This run uses the IHP SG13G2 PDK with a modified .lib file. The gates' delay, capacitance and power values were changed, so the results differ from those of the original IHP SG13G2. The other PDK files (.lef, .gds, wire RC) are unchanged.

==> src/rtl/mem_stage_ctrl.sv <==
// rtl/mem_stage_ctrl.sv - memory-access pipeline stage with handshaked data port and access timeout
module mem_stage_ctrl #(
    parameter int TIMEOUT = 255
) (
    input  logic        clk,
    input  logic        rst,
    input  logic        ex_valid,
    input  logic [15:0] ex_alu_result,
    input  logic [15:0] ex_write_data,
    input  logic [3:0]  ex_rd,
    input  logic        ex_mem_read,
    input  logic        ex_mem_write,
    input  logic        ex_reg_write,
    input  logic        ex_mem_to_reg,
    output logic [15:0] mem_alu_result,
    output logic [15:0] mem_read_data,
    output logic [3:0]  mem_rd,
    output logic        mem_reg_write,
    output logic        mem_mem_to_reg,
    output logic        mem_stall,
    output logic        dmem_req,
    output logic        dmem_we,
    output logic [15:0] dmem_addr,
    output logic [15:0] dmem_wdata,
    input  logic        dmem_ready,
    input  logic [15:0] dmem_rdata,
    output logic        mem_fault
);

    typedef enum logic {IDLE, ACCESS} state_t;

    localparam logic [7:0] LAST_CNT = 8'(TIMEOUT == 0 ? 0 : TIMEOUT - 1);

    state_t      state, state_nxt;
    logic [15:0] addr_q, wdata_q;
    logic [3:0]  rd_q;
    logic        reg_write_q, mem_to_reg_q, we_q;
    logic [7:0]  cnt_q;
    logic        fault_q;

    logic mem_op, timed_out, done;

    assign mem_op    = ex_valid & (ex_mem_read | ex_mem_write);
    assign timed_out = (TIMEOUT != 0) && !dmem_ready && (cnt_q == LAST_CNT);
    assign done      = dmem_ready | timed_out;

    always_ff @(posedge clk) begin
        if (rst) begin
            state <= IDLE;
        end else begin
            state <= state_nxt;
        end
    end

    always_comb begin
        state_nxt = state;
        case (state)
            IDLE:    if (mem_op) state_nxt = ACCESS;
            ACCESS:  if (done)   state_nxt = IDLE;
            default: state_nxt = IDLE;
        endcase
    end

    // Store wins over load when both flags are set, so we is simply ex_mem_write.
    always_ff @(posedge clk) begin
        if (rst) begin
            addr_q       <= '0;
            wdata_q      <= '0;
            rd_q         <= '0;
            reg_write_q  <= 1'b0;
            mem_to_reg_q <= 1'b0;
            we_q         <= 1'b0;
            cnt_q        <= '0;
            fault_q      <= 1'b0;
        end else begin
            if (state == IDLE && mem_op) begin
                addr_q       <= ex_alu_result;
                wdata_q      <= ex_write_data;
                rd_q         <= ex_rd;
                reg_write_q  <= ex_reg_write;
                mem_to_reg_q <= ex_mem_to_reg;
                we_q         <= ex_mem_write;
                cnt_q        <= '0;
            end else if (state == ACCESS && !done) begin
                cnt_q <= cnt_q + 8'd1;
            end
            if (state == ACCESS && timed_out) begin
                fault_q <= 1'b1;
            end
        end
    end

    always_comb begin
        mem_alu_result = '0;
        mem_read_data  = '0;
        mem_rd         = '0;
        mem_reg_write  = 1'b0;
        mem_mem_to_reg = 1'b0;
        mem_stall      = 1'b0;
        dmem_req       = 1'b0;
        dmem_we        = 1'b0;
        dmem_addr      = '0;
        dmem_wdata     = '0;
        mem_fault      = 1'b0;
        if (!rst) begin
            mem_fault  = fault_q;
            dmem_addr  = addr_q;
            dmem_wdata = wdata_q;
            case (state)
                IDLE: begin
                    if (mem_op) begin
                        mem_stall = 1'b1;
                    end else if (ex_valid) begin
                        mem_alu_result = ex_alu_result;
                        mem_rd         = ex_rd;
                        mem_reg_write  = ex_reg_write;
                        mem_mem_to_reg = ex_mem_to_reg;
                    end
                end
                ACCESS: begin
                    dmem_req = 1'b1;
                    dmem_we  = we_q;
                    if (done) begin
                        mem_alu_result = addr_q;
                        mem_rd         = rd_q;
                        mem_reg_write  = reg_write_q;
                        mem_mem_to_reg = mem_to_reg_q;
                        mem_read_data  = (dmem_ready && !we_q) ? dmem_rdata : 16'h0000;
                    end else begin
                        mem_stall = 1'b1;
                    end
                end
                default: ;
            endcase
        end
    end

endmodule
==> config.mk <==
export PLATFORM = ihp-sg13g2
export DESIGN_NAME = mem_stage_ctrl
export DESIGN_NICKNAME = d
export VERILOG_FILES = /design/src/rtl/mem_stage_ctrl.sv
export SDC_FILE = /design/constraint.sdc
export NUM_CORES = 1
export LEC_CHECK = 0
export BUFFER_PORTS_ARGS = -buffer_cell sg13g2_buf_2
export CELL_PAD_IN_SITES_DETAIL_PLACEMENT = 0
export CELL_PAD_IN_SITES_GLOBAL_PLACEMENT = 1
export CORE_MARGIN = 22
export CORE_UTILIZATION = 36
export CTS_BUF_LIST = sg13g2_buf_16
export CTS_CLUSTER_DIAMETER = 200
export DETAILED_ROUTE_END_ITERATION = 12
export GPL_TIMING_DRIVEN = 0
export LIB_FILES = /design/modified/sg13g2_stdcell_typ_1p20V_25C.lib
export PLACE_DENSITY = 0.77
export SETUP_SLACK_MARGIN = 0.05
export SLEW_MARGIN = 5
export SYNTH_ARGS = -nofsm -noshare
export SYNTH_HDL_FRONTEND = slang
export SYNTH_SLANG_ARGS = --single-unit
==> constraint.sdc <==
create_clock -name clk -period 2.3 [get_ports clk]
set_clock_uncertainty 0.1 [all_clocks]
set_input_delay 0.115 -clock clk [delete_from_list [all_inputs] [get_ports clk]]
set_output_delay 0.115 -clock clk [all_outputs]
set_load 0.01 [all_outputs]
==> ihp-sg13g2_excerpts/config.mk <==
# From ihp-sg13g2/config.mk (excerpt)
# The design's config.mk overrides what is set with ?=.
export DONT_USE_CELLS += \
sg13g2_lgcp_1 \
sg13g2_sighold \
sg13g2_slgcp_1 \
sg13g2_dfrbp_2
export IO_PLACER_V ?= Metal2
export IO_PLACER_H ?= Metal3
export MIN_ROUTING_LAYER    ?= Metal2
export MAX_ROUTING_LAYER    ?= Metal5
==> ihp-sg13g2_excerpts/tech.lef <==
# From ihp-sg13g2/lef/sg13g2_tech.lef (excerpt)
LAYER Metal2
  TYPE ROUTING ;
  DIRECTION VERTICAL ;
  PITCH 0.48 ;
  WIDTH 0.20 ;
END Metal2
LAYER Metal3
  TYPE ROUTING ;
  DIRECTION HORIZONTAL ;
  PITCH 0.42 ;
  WIDTH 0.20 ;
END Metal3
LAYER Metal4
  TYPE ROUTING ;
  DIRECTION VERTICAL ;
  PITCH 0.48 ;
  WIDTH 0.20 ;
END Metal4
LAYER Metal5
  TYPE ROUTING ;
  DIRECTION HORIZONTAL ;
  PITCH 0.42 ;
  WIDTH 0.20 ;
END Metal5
# From ihp-sg13g2/lef/sg13g2_stdcell.lef (excerpt)
SITE CoreSite
  CLASS CORE ;
  SIZE 0.48 BY 3.78 ;
END CoreSite
==> ihp-sg13g2_excerpts/setRC.tcl <==
# From ihp-sg13g2/setRC.tcl (excerpt)
# kohm/um and pF/um, for estimates until the routed wires are extracted.
set_layer_rc -layer Metal2 -resistance 2.53519E-03 -capacitance 1.69121E-04
set_layer_rc -layer Metal3 -resistance 1.54329E-03 -capacitance 1.82832E-04
set_layer_rc -layer Metal4 -resistance 6.31424E-04 -capacitance 1.66454E-04
set_layer_rc -layer Metal5 -resistance 6.84051E-04 -capacitance 8.57431E-05
set_wire_rc -signal -resistance 2.07259E-03 -capacitance 1.73072E-04
set_wire_rc -clock -resistance 2.48603E-03 -capacitance 1.44812E-04
==> ihp-sg13g2_excerpts/modified/cells.lib <==
/* modified .lib: these are not the original PDK's values */
/* Excerpt of the modified library that the flow read. It holds, for a selection of cell families,
   the type with the most instances after synthesis (run 1). Some cells of the worst setup path
   after layout (run 1) are included. Some of that path's arcs have their delay table, with only the
   index points near the path's slews and loads. Of an arc's conditions, only those that set its
   delay on the path are kept. Further tables are examples, with their first few index points only.
   Other cells, attributes and tables are omitted. */
/* /design/modified/sg13g2_stdcell_typ_1p20V_25C.lib (modified) */
library (sg13g2_stdcell_typ_1p20V_25C) {
  delay_model : table_lookup;
  capacitive_load_unit (1,pf);
  leakage_power_unit : "1pW";
  time_unit : "1ns";
  voltage_unit : "1V";
  input_threshold_pct_fall : 50;
  input_threshold_pct_rise : 50;
  nom_voltage : 1.2;
  output_threshold_pct_fall : 50;
  output_threshold_pct_rise : 50;
  slew_lower_threshold_pct_fall : 20;
  slew_lower_threshold_pct_rise : 20;
  slew_upper_threshold_pct_fall : 80;
  slew_upper_threshold_pct_rise : 80;
  power_lut_template (POWER_7x7ds1) {
    variable_1 : input_transition_time;
    variable_2 : total_output_net_capacitance;
  }
  lu_table_template (TIMING_DELAY_7x7ds1) {
    variable_1 : input_net_transition;
    variable_2 : total_output_net_capacitance;
  }
  power_lut_template (passive_POWER_7x1ds1) {
    variable_1 : input_transition_time;
  }
  cell (sg13g2_a21o_1) {
    area : 12.7008;
    pin (X) {
      direction : "output";
      function : "((A1*A2)+B1)";
      timing () {
        related_pin : "B1";
        timing_sense : positive_unate;
        timing_type : combinational;
        when : "(A1 * !A2)";
        cell_rise (TIMING_DELAY_7x7ds1) {
          index_1 ("0.0186, 0.0966");
          index_2 ("0.001, 0.0234");
          values ( \
            "0.102085, 0.230021", \
            "0.167811, 0.298758" \
          );
        }
      }
    }
    pin (A1) {
      direction : "input";
      capacitance : 0.0026904;
    }
    pin (A2) {
      direction : "input";
      capacitance : 0.00277927;
    }
    pin (B1) {
      direction : "input";
      capacitance : 0.00260531;
    }
  }
  cell (sg13g2_a21oi_1) {
    area : 9.072;
    cell_leakage_power : 222.085;
    pin (Y) {
      direction : "output";
      function : "!((A1*A2)+B1)";
      internal_power () {
        related_pin : "B1";
        rise_power (POWER_7x7ds1) {
          index_1 ("0.0186, 0.0966");
          index_2 ("0.001, 0.0234, 0.039");
          values ( \
            "0.00180792, 0.00216864, 0.00213536", \
            "0.00176, 0.00196801, 0.00200673" \
          );
        }
      }
    }
    pin (A1) {
      direction : "input";
      capacitance : 0.00298378;
    }
    pin (A2) {
      direction : "input";
      capacitance : 0.003019;
    }
    pin (B1) {
      direction : "input";
      capacitance : 0.00284951;
    }
  }
  cell (sg13g2_and2_1) {
    area : 9.072;
    cell_leakage_power : 144.491;
    pin (X) {
      direction : "output";
      function : "(A*B)";
      timing () {
        related_pin : "B";
        timing_sense : positive_unate;
        timing_type : combinational;
        cell_rise (TIMING_DELAY_7x7ds1) {
          index_1 ("0.0186, 0.0966, 0.174");
          index_2 ("0.001, 0.0234, 0.039");
          values ( \
            "0.0829113, 0.163457, 0.214457", \
            "0.119085, 0.200554, 0.25162", \
            "0.143746, 0.226617, 0.27775" \
          );
        }
      }
    }
    pin (A) {
      direction : "input";
      capacitance : 0.00221203;
    }
    pin (B) {
      direction : "input";
      capacitance : 0.00220642;
    }
  }
  cell (sg13g2_buf_1) {
    area : 7.2576;
    cell_leakage_power : 137.896;
    pin (X) {
      direction : "output";
      function : "A";
    }
    pin (A) {
      direction : "input";
      capacitance : 0.00251236;
    }
  }
  cell (sg13g2_buf_4) {
    area : 14.5152;
    pin (X) {
      direction : "output";
      function : "A";
      timing () {
        related_pin : "A";
        timing_sense : positive_unate;
        timing_type : combinational;
        cell_rise (TIMING_DELAY_7x7ds1) {
          index_1 ("0.0186, 0.0966");
          index_2 ("0.001, 0.0936, 0.156");
          values ( \
            "0.0899956, 0.186019, 0.241927", \
            "0.142954, 0.24048, 0.296097" \
          );
        }
      }
    }
    pin (A) {
      direction : "input";
      capacitance : 0.00410939;
    }
  }
  cell (sg13g2_dfrbpq_1) {
    area : 48.9888;
    cell_leakage_power : 944.455;
    pin (Q) {
      direction : "output";
      function : "IQ";
    }
    pin (CLK) {
      direction : "input";
      capacitance : 0.00288047;
      internal_power () {
        rise_power (passive_POWER_7x1ds1) {
          index_1 ("0.0186, 0.0966");
          values ( \
            "0.0169016, 0.0163106" \
          );
        }
      }
    }
    pin (D) {
      direction : "input";
      capacitance : 0.0014764;
    }
    pin (RESET_B) {
      direction : "input";
      capacitance : 0.00529013;
    }
    ff (IQ,IQN) {
      clear : "RESET_B'";
      clocked_on : "CLK";
      next_state : "D";
    }
  }
  cell (sg13g2_dfrbpq_2) {
    area : 50.8032;
    pin (Q) {
      direction : "output";
      function : "IQ";
      timing () {
        related_pin : "CLK";
        timing_sense : non_unate;
        timing_type : rising_edge;
        cell_fall (TIMING_DELAY_7x7ds1) {
          index_1 ("0.0186, 0.0966");
          index_2 ("0.001, 0.0468");
          values ( \
            "0.306905, 0.421671", \
            "0.376046, 0.49068" \
          );
        }
      }
    }
    pin (CLK) {
      direction : "input";
      capacitance : 0.00289022;
    }
    pin (D) {
      direction : "input";
      capacitance : 0.00148021;
    }
    pin (RESET_B) {
      direction : "input";
      capacitance : 0.00533595;
    }
    ff (IQ,IQN) {
      clear : "RESET_B'";
      clocked_on : "CLK";
      next_state : "D";
    }
  }
  cell (sg13g2_inv_1) {
    area : 5.4432;
    cell_leakage_power : 98.915;
    pin (Y) {
      direction : "output";
      function : "!(A)";
      timing () {
        related_pin : "A";
        timing_sense : negative_unate;
        timing_type : combinational;
        cell_rise (TIMING_DELAY_7x7ds1) {
          index_1 ("0.0186, 0.0966");
          index_2 ("0.001, 0.0234, 0.039");
          values ( \
            "0.0267341, 0.110366, 0.166578", \
            "0.0517834, 0.165593, 0.224045" \
          );
        }
      }
    }
    pin (A) {
      direction : "input";
      capacitance : 0.00229396;
    }
  }
  cell (sg13g2_nand2_1) {
    area : 7.2576;
    cell_leakage_power : 121.868;
    pin (Y) {
      direction : "output";
      function : "!(A*B)";
      internal_power () {
        related_pin : "B";
        rise_power (POWER_7x7ds1) {
          index_1 ("0.0186, 0.0966");
          index_2 ("0.001, 0.0234, 0.039");
          values ( \
            "0.00209078, 0.00224892, 0.00222247", \
            "0.00192727, 0.00210301, 0.00210858" \
          );
        }
      }
    }
    pin (A) {
      direction : "input";
      capacitance : 0.00239532;
    }
    pin (B) {
      direction : "input";
      capacitance : 0.00247184;
    }
  }
  cell (sg13g2_nand2b_2) {
    area : 14.5152;
    pin (Y) {
      direction : "output";
      function : "!(!A_N*B)";
      timing () {
        related_pin : "A_N";
        timing_sense : positive_unate;
        timing_type : combinational;
        cell_fall (TIMING_DELAY_7x7ds1) {
          index_1 ("0.0186, 0.0966");
          index_2 ("0.001, 0.0468");
          values ( \
            "0.092635, 0.207056", \
            "0.134626, 0.249294" \
          );
        }
      }
    }
    pin (A_N) {
      direction : "input";
      capacitance : 0.00182573;
    }
    pin (B) {
      direction : "input";
      capacitance : 0.004661;
    }
  }
  cell (sg13g2_nor2b_1) {
    area : 9.072;
    cell_leakage_power : 184.966;
    pin (Y) {
      direction : "output";
      function : "!(A+!B_N)";
    }
    pin (A) {
      direction : "input";
      capacitance : 0.003362;
    }
    pin (B_N) {
      direction : "input";
      capacitance : 0.00260582;
    }
  }
  cell (sg13g2_nor4_2) {
    area : 21.7728;
    pin (Y) {
      direction : "output";
      function : "!(A+B+C+D)";
      timing () {
        related_pin : "C";
        timing_sense : negative_unate;
        timing_type : combinational;
        cell_rise (TIMING_DELAY_7x7ds1) {
          index_1 ("0.0186, 0.0966");
          index_2 ("0.001, 0.0468, 0.078");
          values ( \
            "0.171086, 0.685366, 1.03027", \
            "0.215359, 0.734216, 1.08017" \
          );
        }
      }
    }
    pin (A) {
      direction : "input";
      capacitance : 0.00662271;
    }
    pin (B) {
      direction : "input";
      capacitance : 0.00657473;
    }
    pin (C) {
      direction : "input";
      capacitance : 0.00652287;
    }
    pin (D) {
      direction : "input";
      capacitance : 0.00636407;
    }
  }
  cell (sg13g2_or4_1) {
    area : 14.5152;
    cell_leakage_power : 117.904;
    pin (X) {
      direction : "output";
      function : "(A+B+C+D)";
      timing () {
        related_pin : "A";
        timing_sense : positive_unate;
        timing_type : combinational;
        cell_rise (TIMING_DELAY_7x7ds1) {
          index_1 ("0.0186, 0.0966");
          index_2 ("0.001, 0.0234");
          values ( \
            "0.0925435, 0.187952", \
            "0.151563, 0.246762" \
          );
        }
      }
    }
    pin (A) {
      direction : "input";
      capacitance : 0.00227731;
    }
    pin (B) {
      direction : "input";
      capacitance : 0.00219749;
    }
    pin (C) {
      direction : "input";
      capacitance : 0.00216866;
    }
    pin (D) {
      direction : "input";
      capacitance : 0.00209642;
    }
  }
  cell (sg13g2_tiehi) {
    area : 7.2576;
    cell_leakage_power : 59.2274;
    pin (L_HI) {
      direction : "output";
      function : "1";
    }
  }
  cell (sg13g2_xnor2_1) {
    area : 14.5152;
    cell_leakage_power : 323.313;
    pin (Y) {
      direction : "output";
      function : "!(A^B)";
      timing () {
        related_pin : "A";
        timing_sense : non_unate;
        timing_type : combinational;
        cell_rise (TIMING_DELAY_7x7ds1) {
          index_1 ("0.0186, 0.0966, 0.174");
          index_2 ("0.001, 0.0234");
          values ( \
            "0.0652753, 0.223698", \
            "0.0983254, 0.2623", \
            "0.118857, 0.29564" \
          );
        }
      }
    }
    pin (A) {
      direction : "input";
      capacitance : 0.00562179;
    }
    pin (B) {
      direction : "input";
      capacitance : 0.00508831;
    }
  }
}
# results with the modified .lib
# [Word-level counts from Yosys, hierarchy flattened]
# Cells that the tools add are included.
[word_totals] regBits=49 input_bits=60 word_cells=59
[classes] add_sub_neg=1 n_eq_ne=1 n_mux=35 bitwise=4 reduce_logical=9
[op_table] operator="$mux W16" count=10
[op_table] operator="$pmux W16 S2" count=1
[op_table] operator="$mux W1" count=16
[op_table] operator="$mux W4" count=4
[op_table] operator="$add A8 B1 Y8 const B" count=1
[op_table] operator="$eq A8 B8 Y1 const B" count=1
[op_table] operator="$pmux W4 S2" count=1
[op_table] operator="$pmux W1 S2" count=3
[op_table] operator="$logic_and A1 B1 Y1" count=5
[op_table] operator="$logic_not A1 Y1" count=3
[op_table] operator="$or A1 B1 Y1" count=2
[op_table] operator="$reduce_or A2 Y1" count=1
[op_table] operator="$and A1 B1 Y1" count=1
[op_table] operator="$not A1 Y1" count=1

# [Depth between registers and ports, before layout]
# Gate-level depths: netlist (run 1).
[depth] depth_word=6 depth_mapped=6

# [Least setup slack after synthesis (run 1)]
# OpenSTA, ideal clock, no wires.
[synth_timing] path_kind="reg-to-output" startpoint="register cnt_q[2]" endpoint="output mem_alu_result[0]" arrival_ps=1516 path_slack_ps=569 stages_incl_launch_ff=6 path_buffers=1 cell_sequence="dfrbpq_1 > nand3_1 > or4_1 > a21oi_2 > buf_4 > a21o_1"
[synth_between] elab_chain_len=6
[synth_lines] element="start: declaration" line_no="38" rtl="logic [7:0] cnt_q;"
[synth_lines] element="start signal: assignment" line_no="85" rtl="cnt_q <= cnt_q + 8'd1;"
[synth_lines] element="$eq A8 B8 Y1" line_no="44" rtl="assign timed_out = (TIMEOUT != 0) && !dmem_ready && (cnt_q == LAST_CNT);"
[synth_lines] element="$logic_and A1 B1 Y1" line_no="44"
[synth_lines] element="$or A1 B1 Y1" line_no="45" rtl="assign done = dmem_ready | timed_out;"
[synth_lines] element="$mux W16" line_no="123" rtl="if (done) begin"
[synth_lines] element="$pmux W16 S2" line_no="109" rtl="case (state)"
[synth_lines] element="$mux W16" line_no="105" rtl="if (!rst) begin"
[synth_lines] element="end: declaration" line_no="15" rtl="output logic [15:0] mem_alu_result,"
# Every way passes these cells.

# [Worst setup path in the final report (run 1)]
[layout_timing] startpoint="register state" endpoint="output mem_alu_result[4]"
[layout_between] elab_chain_len=3
[layout_lines] element="start: declaration" line_no="34" rtl="state_t state, state_nxt;"
[layout_lines] element="start signal: assignment" line_no="51" rtl="state <= state_nxt;"
[layout_lines] element="$not A1 Y1" line_no="109"
[layout_lines] element="$pmux W16 S2 (*)" line_no="109"
[layout_lines] element="$mux W16 (*)" line_no="105"
# Mark *: on every way between the ends. The rest lies on a longest branch, timed or not.

# [Cells and area after synthesis (run 1), for the excerpt's cell types]
[synth_cells_by_type] cell_type="nand2_1" count=82 area_um2=595.1
[synth_cells_by_type] cell_type="dfrbpq_1" count=49 area_um2=2400.5
[synth_cells_by_type] cell_type="a21oi_1" count=40 area_um2=362.9
[synth_cells_by_type] cell_type="and2_1" count=39 area_um2=353.8
[synth_cells_by_type] cell_type="nor2b_1" count=35 area_um2=317.5
[synth_cells_by_type] cell_type="a21o_1" count=22 area_um2=279.4
[synth_cells_by_type] cell_type="buf_1" count=20 area_um2=145.2
[synth_cells_by_type] cell_type="xnor2_1" count=5 area_um2=72.6
[synth_cells_by_type] cell_type="inv_1" count=3 area_um2=16.3
[synth_cells_by_type] cell_type="buf_4" count=2 area_um2=29.0
[synth_cells_by_type] cell_type="nor4_2" count=1 area_um2=21.8
[synth_cells_by_type] cell_type="or4_1" count=1 area_um2=14.5
[synth_cells_by_type] cell_type="tiehi" count=1 area_um2=7.3
[synth_cells_by_type] cell_type="other types (11)" count=33 area_um2=304.8
[synth_cells_by_type] cell_type="total" count=333 area_um2=4920.6

# [Worst setup path after layout (run 1), arc by arc]
# Extracted parasitics: loads include the wires, and delays are computed at the effective capacitance, not at the whole load.
[layout_path_start] path_kind="reg-to-output" launch_clk_at_ns=0.2177
[layout_path_arcs] cell_type="dfrbpq_2" arc="CLK -> Q" edge_in_out="rise -> fall" wire_delay_in_ns=0.0000 in_slew_ns=0.0310 output_load_pF=0.0190 arc_delay_ns=0.3626 out_arrival_ns=0.5803
[layout_path_arcs] cell_type="nand2b_2" arc="A_N -> Y" edge_in_out="fall -> fall" wire_delay_in_ns=0.0004 in_slew_ns=0.0768 output_load_pF=0.0151 arc_delay_ns=0.1592 out_arrival_ns=0.7399
[layout_path_arcs] cell_type="nor4_2" arc="C -> Y" edge_in_out="fall -> rise" wire_delay_in_ns=0.0002 in_slew_ns=0.0641 output_load_pF=0.0174 arc_delay_ns=0.3815 out_arrival_ns=1.1216
[layout_path_arcs] cell_type="buf_2" arc="A -> X" edge_in_out="rise -> rise" wire_delay_in_ns=0.0003 in_slew_ns=0.3737 output_load_pF=0.0096 arc_delay_ns=0.2213 out_arrival_ns=1.3432
[layout_path_arcs] cell_type="buf_4" arc="A -> X" edge_in_out="rise -> rise" wire_delay_in_ns=0.0001 in_slew_ns=0.0571 output_load_pF=0.0395 arc_delay_ns=0.1562 out_arrival_ns=1.4995
[layout_path_arcs] cell_type="and2_1" arc="B -> X" edge_in_out="rise -> rise" wire_delay_in_ns=0.0003 in_slew_ns=0.0700 output_load_pF=0.0042 arc_delay_ns=0.1184 out_arrival_ns=1.6182
[layout_path_arcs] cell_type="a21o_1" arc="B1 -> X" edge_in_out="rise -> rise" wire_delay_in_ns=0.0000 in_slew_ns=0.0367 output_load_pF=0.0094 arc_delay_ns=0.1656 out_arrival_ns=1.7839
[layout_path_arcs] cell_type="buf_2" arc="A -> X" edge_in_out="rise -> rise" wire_delay_in_ns=0.0002 in_slew_ns=0.1004 output_load_pF=0.0124 arc_delay_ns=0.1427 out_arrival_ns=1.9267
[layout_capture] arrival_ns=1.9269 t_required_ns=2.0850 path_slack_ns=0.1581

# results with the modified .lib
==> flow_summary.ini, run 1 <==
[clock_tree]
clkTransAtPathRegs_ns = 0.03
root_buffer = buf_16
cts_max_path_buffers = 2
cts_inserted_buffers = 9
insertion_delay_ns = 0.22
cts-hold-fix-buffers = 0
cts_tree = built
cts_sinks = 49
cts_max_level = 3

[routing]
drt_first_pass_iters = 4
metal3_length_um = 6820
route.detailed.drc = 0
routed_wl_um = 14000
wl_per_cell_um = 24.6
vias_per_cell = 4.88
wl_metal4_um = 145
highest_layer = Metal4
ant_nets = 0
first_iter_violations = 127
wl_metal2_um = 7000
num_vias = 2768

[hold_path]
min_from = ex_write_data[6]
hold_path.class = in -> reg

[global_routing]
globalRouteOverflowTotal = 0
grt_pass1_vias = 2909
grt_use_total_pct = 7.18
antenna_found_initial = 0
grt_pass1_wl_um = 20500
grt_max_degree = 9

[cells_and_area]
most-common-layout-cells = buf_2, nand2_1, tiehi
layout_commonest_cell = buf_2
fill_cells = 799
syn2layout_area_growth_pct = 48.3
drive_above_1_share_pct = 30.0
n_antenna_cell = 0
fin_nets = 622

[critical_path]
critPathKind = reg -> out
critPathLaunch = state
cpMaxStageDelayCell = nor4_2
worst_ep_arrival_time_ns = 1.93
slowest_delay_ns = 0.38
cp.required_ns = 2.09
worstSetupEndpointType = output port
r2r_start = state
crit_top_cell = buf_2
crit_fanout = 8
worstPathCellList = nand2b_2, nor4_2, buf_2, buf_4, and2_1, a21o_1, buf_2
startpoint_type = flip-flop

[sta]
slew_headroom_pct = 85.1
timing.final.hold_violations = 0
rsz0062_at_grt = true
setup_violations = 0
drv_fanout = 0
final_max_slew_viol_count = 0
finalCritPeriodShare_pct = 93.1
fmax_mhz = 467
tightest_slew_ns = 0.374
period_minus_slack_ns = 2.14
tns_ns = 0

[synthesis]
synth-seq-cells = 49
synth-seq-area-share_pct = 48.8
synth.area.top_cells = dfrbpq_1, nand2_1, a21oi_1, and2_1, nor2b_1
yosysWarnings = 1
synth_top_area_share_pct = 48.8
netlist_instances = 333
netlist_area_mm2 = 0.00492
yosys.area.top_type = dfrbpq_1
synth.avg_cell_area_um2 = 14.8
synth_cell_types = 24

[die]
num_io_pins = 134
rows = 30
num_tap_cells = 0
die_w_um = 161
start_util_pct = 37.2
die_area_mm2 = 0.0259
die_h_um = 161
core_mm2 = 0.0132

[power_and_ir_drop]
p_sw_w = 0.000398
leakagePower_nw = 459
clockPowerShare_pct = 35.1
powerDensity_mw_per_mm2 = 441
combPwrFrac_pct = 7.3
p_total_w = 0.00322
p_int_w = 0.00282
power.share.sequential_pct = 57.6
sw_frac_of_total_pct = 12.4
vdd_drop_max_uv = 5280

[placement]
hpwlAfterDp_um = 11600
numPortBuffers = 133
place_congestion = 0.619

[status]
status = completed

[job]
maxCapViolations = 0
[per-stage QoR]
step	worst slack (ns)	cell area (um2)	hold WS, ns	util, %	instances
4_1_cts	0.0600	7170	0.0534	54.2	556
2_1_floorplan	0.569	5270	0.213	-	381
3_5_place_dp	-0.204	6630	0.302	50.1	535
5_1_grt	0.00825	7300	0.0727	55.2	567
3_3_place_gp	0.0826	6480	0.302	49.0	514
6_report	0.158	7300	0.0731	55.2	567
[flip-flops by register name, indices dropped and copies added, names as in the netlist]
register	flops
addr_q	16
wdata_q	16
cnt_q	8
rd_q	4
fault_q	1
mem_to_reg_q	1
reg_write_q	1
state	1
we_q	1
[final timing paths]
kind / to / slack (ns) / depth (start not counted)
setup reg to reg: reg_write_q / 0.28 / 8
hold / removal: wdata_q[6] / 0.07 / 3
hold reg to reg: wdata_q[6] / 0.45 / 2
setup / recovery: mem_alu_result[4] / 0.16 / 7
[power groups by stage]
stage	Combinational, W	Sequential (W)	Clock (W)
floorplan	0.000104	0.00187	0
global placement	0.000210	0.00187	0
detailed placement	0.000225	0.00187	0
CTS	0.000231	0.00185	0.00114
global route	0.000259	0.00186	0.00117
finish	0.000235	0.00185	0.00113
[per-layer routing]
metal / vias to the layer above / track usage [%]
Metal1: 1520 / -
Metal2: 1228 / 16.9
Metal3: 20 / 12.3
Metal4: 0 / 0
Metal5: - / 0
[logic make-up after synthesis]
group                  share of synthesized area, %
AO/OA/AOI/OAI                                  13.6
XOR/XNOR                                       2.06
buffers and inverters                          3.87
flip-flops                                     48.8
other                                         0.147
AND/OR/NAND/NOR                                31.6
[cells in the mapped netlist]
cell type	count
a21oi_2	1
dfrbpq_1	49
buf_4	2
nor4_2	1
nor2b_1	35
a21oi_1	40
buf_1	20
xnor2_1	5
nand4_1	1
nand2_1	82
nand2b_1	7
or2_1	1
nor4_1	3
a22oi_1	1
and2_1	39
nand3b_1	1
inv_1	3
nor3_1	2
tiehi	1
nand3_1	1
nor2_1	13
xor2_1	2
or4_1	1
a21o_1	22
[critical path, delay by kind of cell (launching register included)]
| family | cells | cell delay, ns |
|---|---|---|
| buffers and inverters | 3 | 0.52 |
| AND/OR/NAND/NOR | 3 | 0.66 |
| AO/OA/AOI/OAI | 1 | 0.17 |
| flip-flops | 1 | 0.36 |
[what timing repair did]
action | in CTS | in global routing
endpoints found under the setup margin | 41 | 34
setup buffers | 5 | 12
pin swaps | 6 | 4
gates resized for setup | 21 | 11
[cell type report]
| cell class | count | area [um2] | area share, % |
|---|---|---|---|
| multi-input combinational | 258 | 2340 | 32.1 |
| buffer | 21 | 172 | 2.36 |
| clock inverter | 7 | 38.1 | 0.522 |
| tie | 49 | 356 | 4.87 |
| clock buffer | 9 | 408 | 5.59 |
| sequential | 49 | 2420 | 33.1 |
| timing repair buffer | 171 | 1550 | 21.2 |
| inverter | 3 | 16.3 | 0.224 |
Note: power is estimated with default switching activity, not from simulation.
==> run 2, diff against run 1 <==
ABC_AREA = 1   (was default)
CORE_UTILIZATION = 37   (was 36)
PLACE_DENSITY = 0.79   (was 0.77)
# results with the modified .lib
==> run 2 against run 1 <==
- die area grew 9.0%
- synthesized area rose by 16%
- final cell count grew 26%
- sequential power increased by 2%
- worst setup slack improved by 0.029 ns
- power rose by 2.9%
- fmax is 1.4% higher
- global-route usage shrank 0.078 points
- synthesized cell count up 45%
- clock power barely moved
- design area up 9.0%
- combinational power increased by 24%
==> flow_summary.ini, run 2 <==
[status]
status = completed

[critical_path]
r2r_start = state
crit_cells = 12
critPathLaunch = state
ff2ff_path_depth = 11
cpMaxStageDelayCell = dfrbpq_2
worst_ep_arrival_time_ns = 1.90
cp_top_family = buffers and inverters
cp.required_ns = 2.09
r2r_slack_ns = 0.28
slowest_delay_ns = 0.36
critPathBufInv = 9
crit_top_cell = buf_1
worstPathCellList = buf_2, nand2_1, inv_4, buf_4, o21ai_1, buf_1, buf_1, buf_1, buf_1, buf_1, o21ai_1, buf_2
crit_end = mem_alu_result[15]
worstSetupEndpointType = output port
r2r_end = wdata_q[12]
crit_fanout = 8
critPathKind = reg -> out
startpoint_type = flip-flop

[global_routing]
grt_max_degree = 9
grt_pass1_vias = 3429
globalRouteOverflowTotal = 0
antenna_found_initial = 0
grt_use_total_pct = 7.11
grt_pass1_wl_um = 22600

[synthesis]
synth-seq-area-share_pct = 42.2
synthFlopType = dfrbpq_1
synth_most_common_cell = inv_1
synth_cell_types = 18
synth.avg_cell_area_um2 = 11.8
yosysWarnings = 1
synth-seq-cells = 49
yosys-top-cells-count = inv_1, nand2_1, o21ai_1
yosys.area.top_type = dfrbpq_1
synth.area.top_cells = dfrbpq_1, inv_1, o21ai_1, nand2_1, nand3_1
netlist_area_mm2 = 0.00569
synth_top_area_share_pct = 42.2
netlist_instances = 482

[power_and_ir_drop]
combPwrFrac_pct = 8.8
sw_frac_of_total_pct = 13.1
powerDensity_mw_per_mm2 = 416
p_int_w = 0.00288
power.share.sequential_pct = 57.0
leakagePower_nw = 530
clockPowerShare_pct = 34.2
p_sw_w = 0.000435
vdd_drop_max_uv = 15100

[sta]
setup_violations = 0
period_minus_slack_ns = 2.11
rsz0062_at_grt = true
tightest_slew_ns = 0.253
final_max_slew_viol_count = 0
drv_fanout = 0
fin_ws_ns = 0.187
tns_ns = 0
slew_headroom_pct = 89.9
hold_ws_ns = 0.0246
finalCritPeriodShare_pct = 91.9
timing.final.hold_violations = 0
fmax_mhz = 473

[routing]
routed_wl_um = 14700
metal3_length_um = 6980
num_vias = 3265
ant_nets = 0
wl_per_cell_um = 20.7
wl_metal2_um = 7560
route.detailed.drc = 0
wl_metal4_um = 199
first_iter_violations = 129
vias_per_cell = 4.58
drt_first_pass_iters = 4

[cells_and_area]
layout_commonest_cell = inv_1
n_antenna_cell = 0
fin_nets = 768
largestRegisters = addr_q: 16 flops, wdata_q: 16 flops, cnt_q: 8 flops
most-common-layout-cells = inv_1, buf_2, nand2_1
fin_area_mm2 = 0.00796
post_layout_nonfiller_instances = 713
syn2layout_area_growth_pct = 39.9
drive_above_1_share_pct = 24.7

[clock_tree]
insertion_delay_ns = 0.22
root_buffer = buf_16
cts_max_level = 3
clkTransAtPathRegs_ns = 0.03
cts_max_path_buffers = 2
cts-hold-fix-buffers = 0
cts_tree = built
cts_inserted_buffers = 9
cts_sinks = 49

[hold_path]
hold_path.class = in -> reg

[placement]
place_congestion = 0.595
place_ws_ns = 0.104
hpwlAfterDp_um = 12300
dp_cells = 689
numPortBuffers = 133
place_area_mm2 = 0.00743

[job]
maxCapViolations = 0

[die]
num_tap_cells = 0
rows = 32
die_h_um = 168
num_io_pins = 134
die_area_mm2 = 0.0282
start_util_pct = 38.0
core_mm2 = 0.0150
die_w_um = 168
[run 2: changes by cell type after synthesis, sizes merged, moves of 4 or more]
cell,change
a21oi,-41
nand4,+6
nand2,-5
nor4,-4
a21o,-22
o21ai,+70
and2,-39
nand2b,+34
inv,+162
nor2b,-35
nor2,-13
xnor2,-4
nand3,+44
[run 2: worst min path at each step]
stage | cells after the start | from | to | slack, ns
floorplan | 2 | ex_mem_write | we_q | 0.15
global placement | 3 | ex_mem_write | we_q | 0.25
detailed placement | 3 | ex_mem_write | we_q | 0.26
CTS | 3 | ex_mem_write | we_q | 0.01
global route | 3 | ex_mem_write | we_q | 0.03
finish | 3 | ex_mem_write | we_q | 0.02
[run 2: stage by stage]
step	util [%]	power, W
after detailed placement	49.6	0.00219
after global placement	48.3	0.00217
final	53.1	0.00331
after CTS	52.9	0.00333
after floorplan	-	0.00205
after global routing	53.1	0.00340
[run 2: logic make-up after synthesis]
logic type	share of synthesized area, %
compound gates	11.2
xor+xnor	0.255
buf+inv	20.7
flops	42.2
other cells	0.128
simple gates	25.5
[run 2: power by group through the flow]
stage | Clock [W] | Sequential (W) | Combinational, W
global placement | 0 | 0.00190 | 0.000269
global route | 0.00118 | 0.00189 | 0.000329
CTS | 0.00115 | 0.00189 | 0.000292
finish | 0.00113 | 0.00189 | 0.000292
floorplan | 0 | 0.00190 | 0.000149
detailed placement | 0 | 0.00190 | 0.000289
[run 2: layout make-up]
cell class	instances	area, um2
clock inverters	7	38.1
tie cells	49	356
fillers	948	7020
plain buffers	24	250
flip-flops and latches	49	2400
multi-input cells	243	2100
inverters	165	927
clock buffers	9	408
repair buffers	167	1480
[run 2: repair_timing]
| item | 4_1_cts | 5_1_grt |
|---|---|---|
| pin swaps | 0 | 1 |
| gates resized for setup | 3 | 6 |
| setup buffers | 5 | 3 |
| endpoints found under the setup margin | 16 | 34 |
[run 2: worst register-to-register path, delay by kind of cell, from the launching register on]
kind	cells	stage delay [ns]
and+or+nand+nor	4	0.34
buffers and inverters	7	1.02
DFF	1	0.36
[run 2: metal layers]
metal	vias up	part of all wire, %	GRT usage (%)
Metal1	1850	-	-
Metal2	1382	51	17.4
Metal3	33	47	11.7
Metal4	0	1.4	0
Metal5	-	0	0
==> run 3, diff against run 2 <==
CORE_UTILIZATION = 39   (was 37)
CTS_BUF_LIST = sg13g2_buf_4 sg13g2_buf_8 sg13g2_buf_16   (was sg13g2_buf_16)
PLACE_DENSITY = 0.83   (was 0.79)
clock period = 2.73 ns   (was 2.3 ns; I/O delays follow)
# results with the modified .lib
==> run 3 against run 2 <==
- worst setup slack improved by 0.23 ns
- sequential power fell by 16%
- first-iteration DRC count fell by 1.6%
- flip-flop and latch count did not move
- critical path type unchanged
- sequential share of layout area rose by 0.54 points
- highest routed layer unchanged
- clock power fell by 68%
- final cell count rose by 0.70%
==> flow_summary.ini, run 3 (synthesized netlist as in run 2, its figures left out) <==
[die]
core_mm2 = 0.0141
num_io_pins = 134
die_h_um = 165
rows = 31
die_area_mm2 = 0.0271
num_tap_cells = 0
start_util_pct = 40.3
die_w_um = 165

[routing]
ant_nets = 0
vias_per_cell = 4.61
num_vias = 3309
first_iter_violations = 127
wl_per_cell_um = 21.1
route.detailed.drc = 0
routed_wl_um = 15100
drt_first_pass_iters = 4

[power_and_ir_drop]
vdd_drop_max_uv = 4550
sw_frac_of_total_pct = 14.3
p_sw_w = 0.000314
powerDensity_mw_per_mm2 = 282
clockPowerShare_pct = 16.7
p_int_w = 0.00189
leakagePower_nw = 485
p_total_w = 0.00220
power.share.sequential_pct = 71.5
combPwrFrac_pct = 11.8

[clock_tree]
cts_max_level = 3
root_buffer = buf_4
cts-hold-fix-buffers = 13
cts_sinks = 49
cts_max_path_buffers = 2
clkTransAtPathRegs_ns = 0.07
cts_setup_buffers = 0
cts_inserted_buffers = 9
insertion_delay_ns = 0.31
cts_tree = built
ctsResizeCount = 0

[cells_and_area]
syn2layout_area_growth_pct = 37.4
layout_commonest_cell = inv_1
most-common-layout-cells = inv_1, buf_2, nand2_1
drive_above_1_share_pct = 23.5
n_antenna_cell = 0
largestRegisters = addr_q: 16 flops, wdata_q: 16 flops, cnt_q: 8 flops
fin_nets = 773
fin_area_mm2 = 0.00781

[hold_path]
hold_path.class = in -> reg

[placement]
place_ws_ns = 0.490
hpwlAfterDp_um = 12400
numPortBuffers = 133
place_area_mm2 = 0.00743
place_congestion = 0.558

[status]
status = completed

[sta]
fmax_mhz = 432
finalCritPeriodShare_pct = 84.8
drv_fanout = 0
setup_violations = 0
timing.final.hold_violations = 0
tns_ns = 0
fin_ws_ns = 0.415
period_minus_slack_ns = 2.32
rsz0062_at_grt = false
slew_headroom_pct = 87.8
tightest_slew_ns = 0.305
final_max_slew_viol_count = 0

[global_routing]
globalRouteOverflowTotal = 0
antenna_found_initial = 0
grt_pass1_vias = 3526
grt_max_degree = 9
grt_use_total_pct = 7.50
grt_pass1_wl_um = 22700

[critical_path]
crit_fanout = 8
critPathKind = reg -> out
cp.required_ns = 2.49
worstSetupEndpointType = output port
startpoint_type = flip-flop
worst_ep_arrival_time_ns = 2.08

[job]
maxCapViolations = 0
## run 3: worst max-delay path: stages, from the launching register on
cell,delay (ns)
dfrbpq_1,0.45
nand2_2,0.08
inv_2,0.05
nand2_2,0.06
inv_2,0.03
nand3_1,0.13
inv_2,0.06
o21ai_1,0.16
buf_4,0.18
buf_1,0.20
o21ai_1,0.19
buf_2,0.17
## run 3: through the flow
stage / hold slack [ns] / instances / utilization (%)
floorplan: 0.175 / 530 / -
global placement: 0.285 / 663 / 51.3
detailed placement: 0.290 / 689 / 52.6
CTS: 0.00168 / 718 / 55.3
global route: 0.00535 / 718 / 55.3
finish: 0.0129 / 718 / 55.3
## run 3: per-layer routing
layer   vias to the layer above  global-route usage (%)  wire length [um]
Metal1                     1860                       -                 -
Metal5                        -                       0                 0
Metal2                     1409                    18.5              7870
Metal4                        0                       0               242
Metal3                       40                    12.2              7020
## run 3: final cells by class
cell class	count	area [um2]
Inverter	165	927
Sequential cell	49	2400
Timing Repair Buffer	172	1610
Clock inverter	7	38.1
Multi-Input combinational cell	243	2100
Buffer	24	250
Tie cell	49	356
Fill cell	872	6310
Clock buffer	9	131
## run 3: power by group through the flow
stage	Sequential (W)	Combinational, W	Clock (W)
after detailed placement	0.00160	0.000244	0
after floorplan	0.00160	0.000125	0
after global placement	0.00160	0.000226	0
final	0.00158	0.000261	0.000367
after CTS	0.00158	0.000262	0.000379
after global routing	0.00158	0.000291	0.000404
## run 3: path summary, 6_finish.rpt
path | start | to | slack, ns | cells past startpoint
max | cnt_q[2] | mem_alu_result[4] | 0.41 | 11
min | ex_write_data[4] | wdata_q[4] | 0.01 | 4
max reg2reg | state | rd_q[2] | 0.50 | 11
min reg2reg | fault_q | fault_q | 0.41 | 2
